==> src/rtl/fpu_axis_pipe_if.sv <==
// Request, IP-side AXI-Stream and response signals of fpu_axis_pipe.
// slave is the wrapper's view, master is the surrounding logic's view.
interface fpu_axis_pipe_if #(
  parameter int DATA_W = 32,
  parameter int TAG_W  = 5
);
  logic              req_valid;
  logic              req_ready;
  logic [DATA_W-1:0] req_a;
  logic [DATA_W-1:0] req_b;
  logic              req_neg_b;
  logic [TAG_W-1:0]  req_tag;

  logic [DATA_W-1:0] m_axis_a_tdata;
  logic              m_axis_a_tvalid;
  logic              m_axis_a_tready;
  logic [DATA_W-1:0] m_axis_b_tdata;
  logic              m_axis_b_tvalid;
  logic              m_axis_b_tready;

  logic [DATA_W-1:0] s_axis_result_tdata;
  logic              s_axis_result_tvalid;
  logic              s_axis_result_tready;

  logic              rsp_valid;
  logic              rsp_ready;
  logic [DATA_W-1:0] rsp_data;
  logic [TAG_W-1:0]  rsp_tag;

  modport slave (
    input  req_valid, req_a, req_b,
    input  req_neg_b, req_tag,
    output req_ready,
    output m_axis_a_tdata, m_axis_a_tvalid,
    input  m_axis_a_tready,
    output m_axis_b_tdata, m_axis_b_tvalid,
    input  m_axis_b_tready,
    input  s_axis_result_tdata,
    input  s_axis_result_tvalid,
    output s_axis_result_tready,
    output rsp_valid, rsp_data, rsp_tag,
    input  rsp_ready
  );

  modport master (
    output req_valid, req_a, req_b,
    output req_neg_b, req_tag,
    input  req_ready,
    input  m_axis_a_tdata, m_axis_a_tvalid,
    output m_axis_a_tready,
    input  m_axis_b_tdata, m_axis_b_tvalid,
    output m_axis_b_tready,
    output s_axis_result_tdata,
    output s_axis_result_tvalid,
    input  s_axis_result_tready,
    input  rsp_valid, rsp_data, rsp_tag,
    output rsp_ready
  );
endinterface

==> src/rtl/fpu_axis_pipe.sv <==
// Pipelined, tagged client wrapper for a two-operand AXI-Stream FP core.
// Credits bound the ops in flight so the result FIFO can never overflow.
module fpu_axis_pipe #(
  parameter int DATA_W = 32,
  parameter int TAG_W  = 5,
  parameter int DEPTH  = 4
) (
  input  logic                   clk,
  input  logic                   rst,
  fpu_axis_pipe_if.slave         io,
  output logic [$clog2(DEPTH):0] inflight,
  output logic                   busy,
  output logic                   err
);
  localparam int PW = $clog2(DEPTH);
  localparam int CW = PW + 1;

  logic              a_vld;
  logic              b_vld;
  logic [DATA_W-1:0] a_dat;
  logic [DATA_W-1:0] b_dat;
  logic [DATA_W-1:0] b_next;
  logic              s_rdy;

  logic              a_free;
  logic              b_free;
  logic              acc;
  logic              res_hs;
  logic              res_push;
  logic              rsp_hs;
  logic              tag_has;

  logic [TAG_W-1:0]  tag_mem [DEPTH];
  logic [PW-1:0]     t_wr;
  logic [PW-1:0]     t_rd;
  logic [CW-1:0]     t_cnt;

  logic [DATA_W-1:0] r_data [DEPTH];
  logic [TAG_W-1:0]  r_tag  [DEPTH];
  logic [PW-1:0]     r_wr;
  logic [PW-1:0]     r_rd;
  logic [CW-1:0]     r_cnt;

  assign a_free = ~a_vld | io.m_axis_a_tready;
  assign b_free = ~b_vld | io.m_axis_b_tready;

  // A freed credit only becomes usable the cycle after the drain.
  assign io.req_ready = (inflight < CW'(DEPTH))
                      & a_free & b_free;

  assign acc      = io.req_valid & io.req_ready;
  assign res_hs   = io.s_axis_result_tvalid & s_rdy;
  assign tag_has  = t_cnt != '0;
  assign res_push = res_hs & tag_has;

  assign io.rsp_valid = r_cnt != '0;
  assign rsp_hs       = io.rsp_valid & io.rsp_ready;
  assign io.rsp_data  = io.rsp_valid ? r_data[r_rd] : '0;
  assign io.rsp_tag   = io.rsp_valid ? r_tag[r_rd] : '0;

  assign b_next = io.req_neg_b
    ? {~io.req_b[DATA_W-1], io.req_b[DATA_W-2:0]}
    : io.req_b;

  assign io.m_axis_a_tdata  = a_dat;
  assign io.m_axis_a_tvalid = a_vld;
  assign io.m_axis_b_tdata  = b_dat;
  assign io.m_axis_b_tvalid = b_vld;
  assign io.s_axis_result_tready = s_rdy;

  assign busy = (inflight != '0) | a_vld | b_vld;

  always_ff @(posedge clk) begin
    if (rst) begin
      a_vld    <= 1'b0;
      b_vld    <= 1'b0;
      a_dat    <= '0;
      b_dat    <= '0;
      s_rdy    <= 1'b0;
      inflight <= '0;
      err      <= 1'b0;
      t_wr     <= '0;
      t_rd     <= '0;
      t_cnt    <= '0;
      r_wr     <= '0;
      r_rd     <= '0;
      r_cnt    <= '0;
    end else begin
      s_rdy <= 1'b1;

      if (acc) begin
        a_vld <= 1'b1;
        a_dat <= io.req_a;
      end else if (io.m_axis_a_tready) begin
        a_vld <= 1'b0;
      end

      if (acc) begin
        b_vld <= 1'b1;
        b_dat <= b_next;
      end else if (io.m_axis_b_tready) begin
        b_vld <= 1'b0;
      end

      inflight <= inflight + CW'(acc) - CW'(rsp_hs);
      t_cnt    <= t_cnt + CW'(acc) - CW'(res_push);
      r_cnt    <= r_cnt + CW'(res_push) - CW'(rsp_hs);

      if (acc)      t_wr <= t_wr + PW'(1);
      if (res_push) t_rd <= t_rd + PW'(1);
      if (res_push) r_wr <= r_wr + PW'(1);
      if (rsp_hs)   r_rd <= r_rd + PW'(1);

      if (res_hs && !tag_has) err <= 1'b1;
    end
  end

  always_ff @(posedge clk) begin
    if (acc) tag_mem[t_wr] <= io.req_tag;
    if (res_push) begin
      r_data[r_wr] <= io.s_axis_result_tdata;
      r_tag[r_wr]  <= tag_mem[t_rd];
    end
  end
endmodule

==> src/flat_wrapper.sv <==
// flat-port wrapper written by rule: the top's interface ports become plain ports
module fpu_axis_pipe_flat 
#(
  parameter int DATA_W = 32,
  parameter int TAG_W  = 5,
  parameter int DEPTH  = 4
)
  (clk, rst, inflight, busy, err, io_req_valid, io_req_a, io_req_b, io_req_neg_b, io_req_tag, io_req_ready, io_m_axis_a_tdata, io_m_axis_a_tvalid, io_m_axis_a_tready, io_m_axis_b_tdata, io_m_axis_b_tvalid, io_m_axis_b_tready, io_s_axis_result_tdata, io_s_axis_result_tvalid, io_s_axis_result_tready, io_rsp_valid, io_rsp_data, io_rsp_tag, io_rsp_ready);
  fpu_axis_pipe_if #(.DATA_W(DATA_W), .TAG_W(TAG_W)) io_i ();
  input  logic clk;
  input  logic rst;
  output logic [$clog2(DEPTH):0] inflight;
  output logic busy;
  output logic err;
  input wire logic [$bits(io_i.req_valid)-1:0] io_req_valid;
  input wire logic [$bits(io_i.req_a)-1:0] io_req_a;
  input wire logic [$bits(io_i.req_b)-1:0] io_req_b;
  input wire logic [$bits(io_i.req_neg_b)-1:0] io_req_neg_b;
  input wire logic [$bits(io_i.req_tag)-1:0] io_req_tag;
  output wire logic [$bits(io_i.req_ready)-1:0] io_req_ready;
  output wire logic [$bits(io_i.m_axis_a_tdata)-1:0] io_m_axis_a_tdata;
  output wire logic [$bits(io_i.m_axis_a_tvalid)-1:0] io_m_axis_a_tvalid;
  input wire logic [$bits(io_i.m_axis_a_tready)-1:0] io_m_axis_a_tready;
  output wire logic [$bits(io_i.m_axis_b_tdata)-1:0] io_m_axis_b_tdata;
  output wire logic [$bits(io_i.m_axis_b_tvalid)-1:0] io_m_axis_b_tvalid;
  input wire logic [$bits(io_i.m_axis_b_tready)-1:0] io_m_axis_b_tready;
  input wire logic [$bits(io_i.s_axis_result_tdata)-1:0] io_s_axis_result_tdata;
  input wire logic [$bits(io_i.s_axis_result_tvalid)-1:0] io_s_axis_result_tvalid;
  output wire logic [$bits(io_i.s_axis_result_tready)-1:0] io_s_axis_result_tready;
  output wire logic [$bits(io_i.rsp_valid)-1:0] io_rsp_valid;
  output wire logic [$bits(io_i.rsp_data)-1:0] io_rsp_data;
  output wire logic [$bits(io_i.rsp_tag)-1:0] io_rsp_tag;
  input wire logic [$bits(io_i.rsp_ready)-1:0] io_rsp_ready;
  assign io_i.req_valid = io_req_valid;
  assign io_i.req_a = io_req_a;
  assign io_i.req_b = io_req_b;
  assign io_i.req_neg_b = io_req_neg_b;
  assign io_i.req_tag = io_req_tag;
  assign io_req_ready = io_i.req_ready;
  assign io_m_axis_a_tdata = io_i.m_axis_a_tdata;
  assign io_m_axis_a_tvalid = io_i.m_axis_a_tvalid;
  assign io_i.m_axis_a_tready = io_m_axis_a_tready;
  assign io_m_axis_b_tdata = io_i.m_axis_b_tdata;
  assign io_m_axis_b_tvalid = io_i.m_axis_b_tvalid;
  assign io_i.m_axis_b_tready = io_m_axis_b_tready;
  assign io_i.s_axis_result_tdata = io_s_axis_result_tdata;
  assign io_i.s_axis_result_tvalid = io_s_axis_result_tvalid;
  assign io_s_axis_result_tready = io_i.s_axis_result_tready;
  assign io_rsp_valid = io_i.rsp_valid;
  assign io_rsp_data = io_i.rsp_data;
  assign io_rsp_tag = io_i.rsp_tag;
  assign io_i.rsp_ready = io_rsp_ready;
  fpu_axis_pipe #(.DATA_W(DATA_W), .TAG_W(TAG_W), .DEPTH(DEPTH)) u_core (.clk(clk), .rst(rst), .io(io_i), .inflight(inflight), .busy(busy), .err(err));
endmodule
==> config.mk <==
export PLATFORM = ihp-sg13g2
export DESIGN_NAME = fpu_axis_pipe_flat
export DESIGN_NICKNAME = d
export VERILOG_FILES = /design/src/rtl/fpu_axis_pipe_if.sv /design/src/rtl/fpu_axis_pipe.sv /design/src/flat_wrapper.sv
export SDC_FILE = /design/constraint.sdc
export NUM_CORES = 1
export LEC_CHECK = 0
export ABC_AREA = 1
export BUFFER_PORTS_ARGS = -buffer_cell sg13g2_buf_4
export CORE_UTILIZATION = 43
export CTS_CLUSTER_SIZE = 8
export DETAILED_ROUTE_END_ITERATION = 10
export GPL_TIMING_DRIVEN = 0
export PLACE_DENSITY = 0.66
export RECOVER_POWER = 100
export SYNTH_ARGS = -nofsm -noshare
export SYNTH_HDL_FRONTEND = slang
export SYNTH_SLANG_ARGS = --single-unit
export TNS_END_PERCENT = 20
==> constraint.sdc <==
create_clock -name clk -period 1.6 [get_ports clk]
set_clock_uncertainty 0.05 [all_clocks]
set_input_delay 0.4 -clock clk [delete_from_list [all_inputs] [get_ports clk]]
set_output_delay 0.4 -clock clk [all_outputs]
set_load 0.05 [all_outputs]
==> results of run 1 <==
-- final timing paths --
path	start	endpoint	slack [ns]
worst max-delay path	flip-flop	io_rsp_data[30]	-0.13
worst min register to register	u_core.io.m_axis_a_tdata[16]	u_core.io.m_axis_a_tdata[16]	0.23
worst max register to register	u_core.io.m_axis_b_tvalid	u_core.io.m_axis_a_tdata[15]	-0.02
worst min-delay path	io_s_axis_result_tdata[6]	u_core.r_data[2][6]	0.21
-- report_power, final --
group / total, mW / internal, mW / switching (mW)
registers: 11.6 / 11.1 / 0.547
logic: 9.57 / 4.29 / 5.27
clock network: 6.13 / 4.12 / 2.00
-- cell families after synthesis --
group | synth area share [%]
muxes | 0.841
DFF | 58.4
buffers and inverters | 8.85
AOI/OAI and AO/OA | 18.4
xor gates and xnor gates | 0.740
and+or+nand+nor | 12.8
other | 0.0336
-- layout make-up --
cell class	count	area share [%]
clock inverter	1	0.0179
timing repair buffer	324	14.7
tie	257	6.13
multi-input combinational	791	24.0
sequential	257	41.4
inverter	166	3.06
clock buffer	50	6.81
buffer	84	3.79
-- registers in the layout, indices dropped and copies added (netlist names), 3 cells and up, named ones only --
register                  cells
u_core.inflight               3
u_core.r_tag                 20
u_core.io.m_axis_a_tdata     32
u_core.r_cnt                  3
u_core.r_data               128
u_core.tag_mem               20
u_core.io.m_axis_b_tdata     32
u_core.t_cnt                  3
-- what timing repair did --
| item | 4_1_cts | 5_1_grt |
|---|---|---|
| endpoints found under the setup margin | 121 | 130 |
| setup buffers | 15 | 8 |
| hold buffers | 0 | 0 |
| gates resized for setup | 179 | 73 |
| hold endpoints to repair | 0 | 0 |
| pin swaps | 58 | 33 |
-- Yosys cell counts (all sizes together) --
library cell	n
a22oi	5
and2	2
xnor2	8
xor2	3
o21ai	172
tiehi	1
nor2b	6
and3	3
a21oi	259
nor3	15
mux2	10
inv	166
nor2	113
buf	91
dfrbpq	257
nand2b	67
nand3	38
nand2	90
-- metal layers --
metal   vias to the layer above  GRT usage (%)  wire length (um)  part of all wire (%)
Metal2                     4703           23.1             26300                    52
Metal5                        -              0                 0                     0
Metal4                        0         0.0967              1080                   2.1
Metal3                      174           16.8             23200                    46
Metal1                     5458              -                 -                     -
-- tightest hold or removal path, cell delays in order --
cell	delay [ns]
buf_4	0.06
nand2_1	0.04
o21ai_1	0.04
==> metrics.md, run 1 <==
| Metric | Value |
|---|---|
| Run status | `finished, violations left` |
| Failing checks | `negative setup slack` |
| Pre-CTS WS | `-0.459 ns` |
| Fmax | `579 MHz` |
| Max VDD drop | `10.7 mV` |
| Dominant cells by area after synthesis | `dfrbpq_1, a21oi_1, o21ai_1` |
| RSZ-0062 raised after global routing | `yes` |
| Die width | `259 um` |
| Max-slew violation count | `0` |
| Vias/cell | `5.35` |
| CP Class | `reg2out` |
| Critical-path top delay cell | `dfrbpq_2` |
| TritonCTS buffer count | `42` |
| I/O pin count | `220` |
| Worst-margin pin slew | `0.592 ns` |
| Levels on crit path | `8` |
| First-pass GRT wire length | `76,700 um` |
| Tcrit/Tclk final | `108%` |
| Post-Layout Inst Area | `30,400 sq um` |
| Synth-to-Final Area Change | `40.9%` |
| Clk sinks | `257` |
| H-tree Lvls | `3` |
| Number of global-route vias before repair | `11,000` |
| Hold Vio Cnt, Final | `0` |
| Layout Utilization | `62.0%` |
| Yosys warnings | `1` |
| Most frequent cells in the layout | `tiehi, dfrbpq_1, a21oi_1` |
| Worst Setup End Kind | `primary output` |
| Crit path DAT | `1.28 ns` |
| Most common library cell in the layout ignoring fill and taps | `tiehi` |
| Fill count | `2,537` |
| Gp weighted congestion | `0.591` |
| Final setup TNS | `-2.20 ns` |
| DRT Wirelength | `50,600 um` |
| Synthesized instance count | `1,306` |
| CP required | `1.15 ns` |
| Slew margin rel. | `76.4%` |
| Top cell type's share of synthesized area | `58.4%` |
| Critical Path Max Stage Delay | `0.24 ns` |
| Power density cells | `898 nW/um^2` |
| Area leader, netlist | `dfrbpq_1` |
| Hold Path Stages | `3` |
| Die Footprint | `67,100 sq um` |
| Placed wire-length estimate | `39,100 um` |
| Row count | `58` |
| Overall Power | `27.3 mW` |
| Clk buf depth | `3` |
| Total number of vias | `10,300` |
| Number of DRC markers in iteration 0 | `446` |
| Largest net degree at the start of global routing | `9` |
| R2R depth | `10` |
| Share of post-route cells with drive strength above 1 | `19.6%` |
| Cell Chain, Critical Path | `inv_8, buf_16, buf_16, buf_16, buf_16, o21ai_1, a21oi_2, buf_8` |
| CP Max Fanout | `8` |
| WL per Instance | `26.2 um` |
| Finished Layout Cells | `1,930` |
| Worst setup margin | `-0.126 ns` |
| Max Cap Viol | `0` |
| Yosys reg bits | `257` |
| Top delay family on crit path | `buffers and inverters` |
| Port bufs | `218` |
| Reg area | `12,600 sq um` |
| Clk pin slew, worst setup/hold paths | `0.03 ns` |
| First drt pass iteration count | `5` |
| Sequential area share after synthesis | `58.4%` |
| Clock latency on the worst-skew pair | `0.30 ns` |
| Initial Utilization | `44.0%` |
| Critical path startpoint category | `flip-flop` |
| Fin crit period | `1.73 ns` |
| Avg Synthesized Cell Area | `16.5 sq um` |
| Cell Area, Synth | `21,600 sq um` |
| Layout Nets | `2,032` |
| # diodes | `0` |
| Grt ovf | `0` |
| Post-DP Area | `27,200 sq um` |
| Footprint of the multi-input gates | `7310 sq um` |
| Count of cell types in the netlist | `28` |
| # setup viols final | `51` |
| Hold Crit Class | `in2reg` |
| DP Cell Count | `1,865` |
| GR Util All Layers | `9.87%` |
| Core box area | `49,000 sq um` |
| Tap cell count | `0` |
| Worst path most repeated cell | `buf_16` |
| Chip Height | `259 um` |
| Root buf cell | `buf_8` |
| CTS tree | `built` |
| Worst Hold Slack | `0.211 ns` |
| DRC viols | `0` |
| Max-fanout violation count | `0` |
| Routed Antenna Nets | `0` |
| Static Leak | `1400 nW` |
| CP Buf/Inv Count | `6` |
| Initial antenna violation count | `0` |
Power figures use the tool's default switching activity.
==> run 2, diff against run 1 <==
--- a/config.mk
+++ b/config.mk
@@ -10,7 +10,6 @@
 export CORE_UTILIZATION = 43
 export CTS_CLUSTER_SIZE = 8
 export DETAILED_ROUTE_END_ITERATION = 10
-export GPL_TIMING_DRIVEN = 0
 export PLACE_DENSITY = 0.66
 export RECOVER_POWER = 100
 export SYNTH_ARGS = -nofsm -noshare
==> run 2 against run 1 <==
The flow still finishes with violations (negative setup slack). Critical path type unchanged. Fmax rose by 5.6%. Clock power barely moved. Total power fell by 4.6%. Sequential power barely moved. Via count fell by 5.9%. Sequential cell count did not move. Final area fell by 3.8%. Worst setup slack improved by 0.091 ns.
==> metrics.md, run 2 (synthesis results as in run 1) <==
| Metric | Value |
|---|---|
| Fin crit period | `1.63 ns (was 1.73 ns)` |
| Gate power share | `31.9% (was 35.0%)` |
| Hold Crit Class | `in2reg (unchanged)` |
| Metal2 wire length | `22,200 um (was 26,300 um)` |
| Vias/cell | `5.09 (was 5.35)` |
| RR Endpoint | `u_core.r_cnt[2] (was u_core.io.m_axis_a_tdata[15])` |
| Finished Layout Cells | `1,911 (was 1,930)` |
| Tcrit/Tclk final | `102% (was 108%)` |
| Metal4 Use GR | `0.226% (was 0.0967%)` |
| Fmax | `612 MHz (was 579 MHz)` |
| GR peak layer | `Metal2 (unchanged)` |
| Row count | `58 (unchanged)` |
| Worst Setup End Kind | `primary output (unchanged)` |
| I/O pin count | `220 (unchanged)` |
| Layout Nets | `2,013 (was 2,032)` |
| Synth-to-Final Area Change | `35.6% (was 40.9%)` |
| Clk buf depth | `3 (unchanged)` |
| Global routing Metal2 resource utilization | `19.6% (was 23.1%)` |
| Root buf cell | `buf_8 (unchanged)` |
| Grt ovf | `0 (unchanged)` |
| RSZ-0062 raised after global routing | `yes (unchanged)` |
| GR Util All Layers | `8.56% (was 9.87%)` |
| Worst R2R Setup Slack | `0.05 ns (was -0.02 ns)` |
| Max VDD drop | `14.0 mV (was 10.7 mV)` |
| First drt pass iteration count | `4 (was 5)` |
| Placed wire-length estimate | `34,600 um (was 39,100 um)` |
| Worst setup margin | `-0.0349 ns (was -0.126 ns)` |
| Clk sinks | `257 (unchanged)` |
| Tap cell count | `0 (unchanged)` |
| CP required | `1.15 ns (about the same)` |
| Most frequent cells in the layout | `tiehi, dfrbpq_1, a21oi_1 (unchanged)` |
| Number of DRC markers in iteration 0 | `371 (was 446)` |
| Static Leak | `1440 nW (was 1400 nW)` |
| Post-Layout Inst Area | `29,300 sq um (was 30,400 sq um)` |
| First-pass GRT wire length | `68,200 um (was 76,700 um)` |
| Largest net degree at the start of global routing | `9 (unchanged)` |
| Clk pwr share | `23.4% (was 22.4%)` |
| TritonCTS buffer count | `42 (unchanged)` |
| CP Class | `reg2out (unchanged)` |
| Reg power frac | `44.6% (was 42.5%)` |
| DP Cell Count | `1,858 (was 1,865)` |
| CP Max Fanout | `8 (unchanged)` |
| Power density cells | `891 nW/um^2 (was 898 nW/um^2)` |
| Share of post-route cells with drive strength above 1 | `15.8% (was 19.6%)` |
| Reg2reg start | `u_core.r_cnt[2] (was u_core.io.m_axis_b_tvalid)` |
| CTS tree | `built (unchanged)` |
| Initial antenna violation count | `0 (unchanged)` |
| Total number of vias | `9,722 (was 10,300)` |
| Worst setup path end | `io_rsp_tag[0] (was io_rsp_data[30])` |
| Hold_buf cts | `0 (unchanged)` |
| Critical Path Max Stage Delay | `0.19 ns (was 0.24 ns)` |
| Metal3 GRT Util | `14.9% (was 16.8%)` |
| Run status | `finished, violations left (unchanged)` |
| Worst-margin pin slew | `0.442 ns (was 0.592 ns)` |
| Net Sw Power | `7.39 mW (was 7.82 mW)` |
| Max-fanout violation count | `0 (unchanged)` |
| Chip Height | `259 um (unchanged)` |
| Layout Utilization | `59.7% (was 62.0%)` |
| Overall Power | `26.1 mW (was 27.3 mW)` |
| Hold Vio Cnt, Final | `0 (unchanged)` |
| Max reg flops | `128 (unchanged)` |
| Max Cap Viol | `0 (unchanged)` |
| Failing checks | `negative setup slack (unchanged)` |
| Pre-CTS WS | `0.0127 ns (was -0.459 ns)` |
| Clock latency on the worst-skew pair | `0.31 ns (was 0.30 ns)` |
| # diodes | `0 (unchanged)` |
| Crit path DAT | `1.18 ns (was 1.28 ns)` |
| H-tree Lvls | `3 (unchanged)` |
| Worst path most repeated cell | `buf_8 (was buf_16)` |
| Clk pin slew, worst setup/hold paths | `0.03 ns (about the same)` |
| WL Metal4 | `513 um (was 1080 um)` |
| Die width | `259 um (unchanged)` |
| Most common library cell in the layout ignoring fill and taps | `tiehi (unchanged)` |
| Worst Hold Slack | `0.212 ns (was 0.211 ns)` |
| Routed Antenna Nets | `0 (unchanged)` |
| Metal3 wire length | `20,800 um (was 23,200 um)` |
| Final setup TNS | `-0.132 ns (was -2.20 ns)` |
| DRT Wirelength | `43,500 um (was 50,600 um)` |
| Critical-path top delay cell | `dfrbpq_2 (unchanged)` |
| Number of global-route vias before repair | `10,400 (was 11,000)` |
| Fill count | `2,615 (was 2,537)` |
| Core box area | `49,000 sq um (unchanged)` |
| Cell Chain, Critical Path | `buf_4, buf_8, buf_2, o21ai_1, a21oi_2, buf_8 (was inv_8, buf_16, buf_16, buf_16, buf_16, o21ai_1, a21oi_2, buf_8)` |
| DRC viols | `0 (unchanged)` |
| Net Sw Frac | `28.4% (was 28.7%)` |
| Critical path startpoint category | `flip-flop (unchanged)` |
| Max-slew violation count | `0 (unchanged)` |
| Gp weighted congestion | `0.609 (was 0.591)` |
| Post-DP Area | `27,200 sq um (unchanged)` |
| Die Footprint | `67,100 sq um (unchanged)` |
| Reg with most FFs | `u_core.r_data (unchanged)` |
| # setup viols final | `10 (was 51)` |
| Internal power | `18.7 mW (was 19.5 mW)` |
| Initial Utilization | `44.0% (unchanged)` |
| R2R depth | `11 (was 10)` |
| WL per Instance | `22.8 um (was 26.2 um)` |
| Slew margin rel. | `82.4% (was 76.4%)` |
| Port bufs | `219 (was 218)` |
-- run 2: changes by cell type in the layout (fill, tap and decap cells not counted), moves of 2 or more --
cell	delta
buf_16	-9
a21oi_2	-17
a21oi_1	+17
nor2_1	+3
buf_4	+2
buf_8	-33
buf_2	-15
nor2_2	-3
buf_1	+36
-- run 2: power by group through the flow --
stage,clock (mW),combinational (mW),sequential (mW)
after floorplan,0,4.23,12.0
after global placement,0,7.32,11.7
after detailed placement,0,7.44,11.7
after CTS,6.16,8.57,11.7
after global routing,6.41,8.96,11.8
final,6.10,8.32,11.6
-- run 2: how the worst min path moves through the flow --
stage	slack [ns]	cells after the start	to	start
after floorplan	0.22	2	u_core.tag_mem[0][0]	u_core.tag_mem[0][0]
after global placement	0.23	2	u_core.io.m_axis_b_tdata[9]	u_core.io.m_axis_b_tdata[9]
after detailed placement	0.23	2	u_core.io.m_axis_a_tdata[24]	u_core.io.m_axis_a_tdata[24]
after CTS	0.18	2	u_core.err	rst
after global routing	0.17	3	u_core.r_data[2][19]	io_s_axis_result_tdata[19]
final	0.21	3	u_core.r_data[2][8]	io_s_axis_result_tdata[8]
-- run 2: worst max-delay path: cells and delay by family, from the launching register on --
family	cells	cell delay, ns
AOI/OAI and AO/OA	2	0.29
buffers and inverters	4	0.40
DFF	1	0.19
-- run 2: layer usage --
| layer | part of all wire (%) | up-vias |
|---|---|---|
| Metal2 | 51 | 4240 |
| Metal3 | 48 | 74 |
| Metal4 | 1.2 | 0 |
| Metal1 | - | 5408 |
| Metal5 | 0 | - |
-- run 2: layout make-up --
class	count	area, sq um	share of cell area (%)
Inverter	166	920	3.14
Sequential cell	257	12600	43.1
Clock buffer	50	2070	7.08
Timing Repair Buffer	389	4600	15.7
Tie cell	257	1870	6.38
Clock inverter	1	5.44	0.0186
Multi-Input combinational cell	791	7200	24.6
-- run 2: repair_timing --
item / in CTS / in global routing
endpoints found under the setup margin: 37 / 37
hold endpoints to repair: 0 / 0
setup buffers: 2 / 0
resized for setup: 94 / 15
pin swaps: 25 / 7
==> run 3, diff against run 2 <==
--- a/config.mk
+++ b/config.mk
@@ -8,10 +8,12 @@
 export ABC_AREA = 1
 export BUFFER_PORTS_ARGS = -buffer_cell sg13g2_buf_4
 export CORE_UTILIZATION = 43
+export CTS_CLUSTER_DIAMETER = 80
 export CTS_CLUSTER_SIZE = 8
 export DETAILED_ROUTE_END_ITERATION = 10
 export PLACE_DENSITY = 0.66
 export RECOVER_POWER = 100
+export REMOVE_ABC_BUFFERS = 1
 export SYNTH_ARGS = -nofsm -noshare
 export SYNTH_HDL_FRONTEND = slang
 export SYNTH_SLANG_ARGS = --single-unit
==> run 3 against run 2 <==
The run still ends with negative setup slack unresolved. Worst setup slack improved by 0.015 ns. Combinational power increased by 2%. Final cell count up 0.10%. Utilization is 0.17 points higher. Die area unchanged. Sequential share of layout area down 0.13 points. Sequential cell count stayed put. Non-clock buffer count unchanged. Routed wire length is 0.63% higher. Hold slack gained 0.0038 ns. Via count up 1.1%. Critical endpoint is now io_rsp_data[21].
==> metrics.md, run 3 (synthesis results as in run 1) <==
| Metric | Value |
|---|---|
| Run status | `finished, violations left (unchanged)` |
| Failing checks | `negative setup slack (unchanged)` |
| Hold Crit Class | `in2reg (unchanged)` |
| Synth-to-Final Area Change | `36.0% (was 35.6%)` |
| Hold Vio Cnt, Final | `0 (unchanged)` |
| Slew margin rel. | `84.7% (was 82.4%)` |
| Critical path startpoint category | `flip-flop (unchanged)` |
| Most common library cell in the layout ignoring fill and taps | `tiehi (unchanged)` |
| Routed Antenna Nets | `0 (unchanged)` |
| Share of post-route cells with drive strength above 1 | `15.5% (was 15.8%)` |
| H-tree Lvls | `3 (unchanged)` |
| Die Footprint | `67,100 sq um (unchanged)` |
| Clk sinks | `257 (unchanged)` |
| Metal3 wire length | `21,900 um (was 20,800 um)` |
| Worst Setup End Kind | `primary output (unchanged)` |
| Clock latency on the worst-skew pair | `0.30 ns (was 0.31 ns)` |
| Placed wire-length estimate | `34,700 um (was 34,600 um)` |
| First drt pass iteration count | `4 (unchanged)` |
| Static Leak | `1430 nW (was 1440 nW)` |
| GR Util All Layers | `8.50% (was 8.56%)` |
| # setup viols final | `6 (was 10)` |
| Row count | `58 (unchanged)` |
| First-pass GRT wire length | `67,500 um (was 68,200 um)` |
| Max reg flops | `128 (unchanged)` |
| Max-fanout violation count | `0 (unchanged)` |
| Number of DRC markers in iteration 0 | `377 (was 371)` |
| Initial Utilization | `44.0% (unchanged)` |
| # diodes | `0 (unchanged)` |
| CP required | `1.15 ns (about the same)` |
| Root buf cell | `buf_8 (unchanged)` |
| Vias/cell | `5.14 (was 5.09)` |
| I/O pin count | `220 (unchanged)` |
| Tcrit/Tclk final | `101% (was 102%)` |
| Die width | `259 um (unchanged)` |
| Post-DP Area | `27,100 sq um (was 27,200 sq um)` |
| Clk pin slew, worst setup/hold paths | `0.03 ns (about the same)` |
| Initial antenna violation count | `0 (unchanged)` |
| CTS tree | `built (unchanged)` |
| RSZ-0062 raised after global routing | `yes (unchanged)` |
| Number of global-route vias before repair | `10,400 (about the same)` |
| Post-Layout Inst Area | `29,300 sq um (about the same)` |
| Fill count | `2,630 (was 2,615)` |
| Clk buf depth | `3 (unchanged)` |
| CP Max Fanout | `8 (unchanged)` |
| Max-slew violation count | `0 (unchanged)` |
| DRC viols | `0 (unchanged)` |
| Tap cell count | `0 (unchanged)` |
| Chip Height | `259 um (unchanged)` |
| Total number of vias | `9,827 (was 9,722)` |
| CP Class | `reg2out (unchanged)` |
| Max VDD drop | `23.4 mV (was 14.0 mV)` |
| Final setup TNS | `-0.0602 ns (was -0.132 ns)` |
| Crit path DAT | `1.17 ns (was 1.18 ns)` |
| Reg with most FFs | `u_core.r_data (unchanged)` |
| DRT Wirelength | `43,800 um (was 43,500 um)` |
| Metal2 wire length | `21,400 um (was 22,200 um)` |
| Fin crit period | `1.62 ns (was 1.63 ns)` |
| WL per Instance | `22.9 um (was 22.8 um)` |
| TritonCTS buffer count | `42 (unchanged)` |
| Core box area | `49,000 sq um (unchanged)` |
| Worst setup margin | `-0.0197 ns (was -0.0349 ns)` |
| Gp weighted congestion | `0.605 (was 0.609)` |
| WL Metal4 | `479 um (was 513 um)` |
| Fmax | `617 MHz (was 612 MHz)` |
| Most frequent cells in the layout | `tiehi, dfrbpq_1, a21oi_1 (unchanged)` |
| Largest net degree at the start of global routing | `9 (unchanged)` |
| Port bufs | `219 (unchanged)` |
| Worst-margin pin slew | `0.384 ns (was 0.442 ns)` |
| Layout Nets | `2,013 (unchanged)` |
| Power density cells | `891 nW/um^2 (about the same)` |
| Max Cap Viol | `0 (unchanged)` |
| Grt ovf | `0 (unchanged)` |
==> run 3: changes by cell type in the layout (fill, tap and decap cells not counted), moves of 2 or more <==
cell | before | now
a21oi_1 | 224 | 219
a21oi_2 | 35 | 40
buf_2 | 32 | 19
buf_8 | 52 | 54
buf_1 | 187 | 196
==> run 3: power breakdown <==
group	switching, mW	internal (mW)
clock	1.96	4.04
combinational	4.86	3.63
sequential	0.574	11.1
==> run 3: path summary, 6_finish.rpt <==
kind / depth (start not counted) / end / from / slack [ns]
setup reg to reg: 9 / u_core.io.m_axis_a_tdata[12] / u_core.io.m_axis_b_tvalid / 0.05
setup / recovery: 8 / io_rsp_data[21] / flip-flop / -0.02
hold reg to reg: 2 / u_core.io.m_axis_a_tdata[1] / u_core.io.m_axis_a_tdata[1] / 0.23
hold / removal: 3 / u_core.r_data[2][15] / io_s_axis_result_tdata[15] / 0.22
==> run 3: critical path: stages (launching register included) <==
cell and delay (ns):
dfrbpq_2 0.21, inv_4 0.04, buf_16 0.08, buf_16 0.08, buf_16 0.07, nand2b_1 0.04, nand3_1 0.12, a21oi_2 0.11
buf_8 0.11
==> run 3: metrics by stage <==
step                setup WS [ns]  cells  utilization [%]  total power, mW  hold slack, ns
finish                    -0.0197   1913             59.8             26.1           0.216
global route               -0.111   1913             59.8             27.3           0.182
CTS                       -0.0515   1910             61.1             26.4           0.176
detailed placement         0.0798   1854             55.3             19.1           0.232
global placement            0.111   1854             55.3             19.0           0.227
floorplan                   -2.42   1471                -             16.1           0.218
==> run 3: area by class of cell <==
type | count | area (sq um) | share of cell area, %
Sequential cell | 257 | 12600 | 42.9
Inverter | 166 | 922 | 3.14
Multi-Input combinational cell | 791 | 7220 | 24.6
Clock inverter | 4 | 27.2 | 0.0928
Clock buffer | 49 | 2030 | 6.91
Tie cell | 257 | 1870 | 6.36
Timing Repair Buffer | 389 | 4680 | 16.0
==> run 3: repair_timing <==
action                                  4_1_cts  5_1_grt
gates resized for setup                     119       22
endpoints found under the setup margin       38       37
hold buffers                                  0        0
setup buffers                                 3        3
endpoints found under the hold margin         0        0
pin swaps                                    15       10
==> run 3: layer usage <==
| layer | share of wire, % | track usage [%] | vias to the layer above |
|---|---|---|---|
| Metal4 | 1.1 | 0.0709 | 2 |
| Metal2 | 49 | 18.7 | 4321 |
| Metal3 | 50 | 15.5 | 81 |
| Metal1 | - | - | 5423 |
| Metal5 | 0.027 | 0 | - |
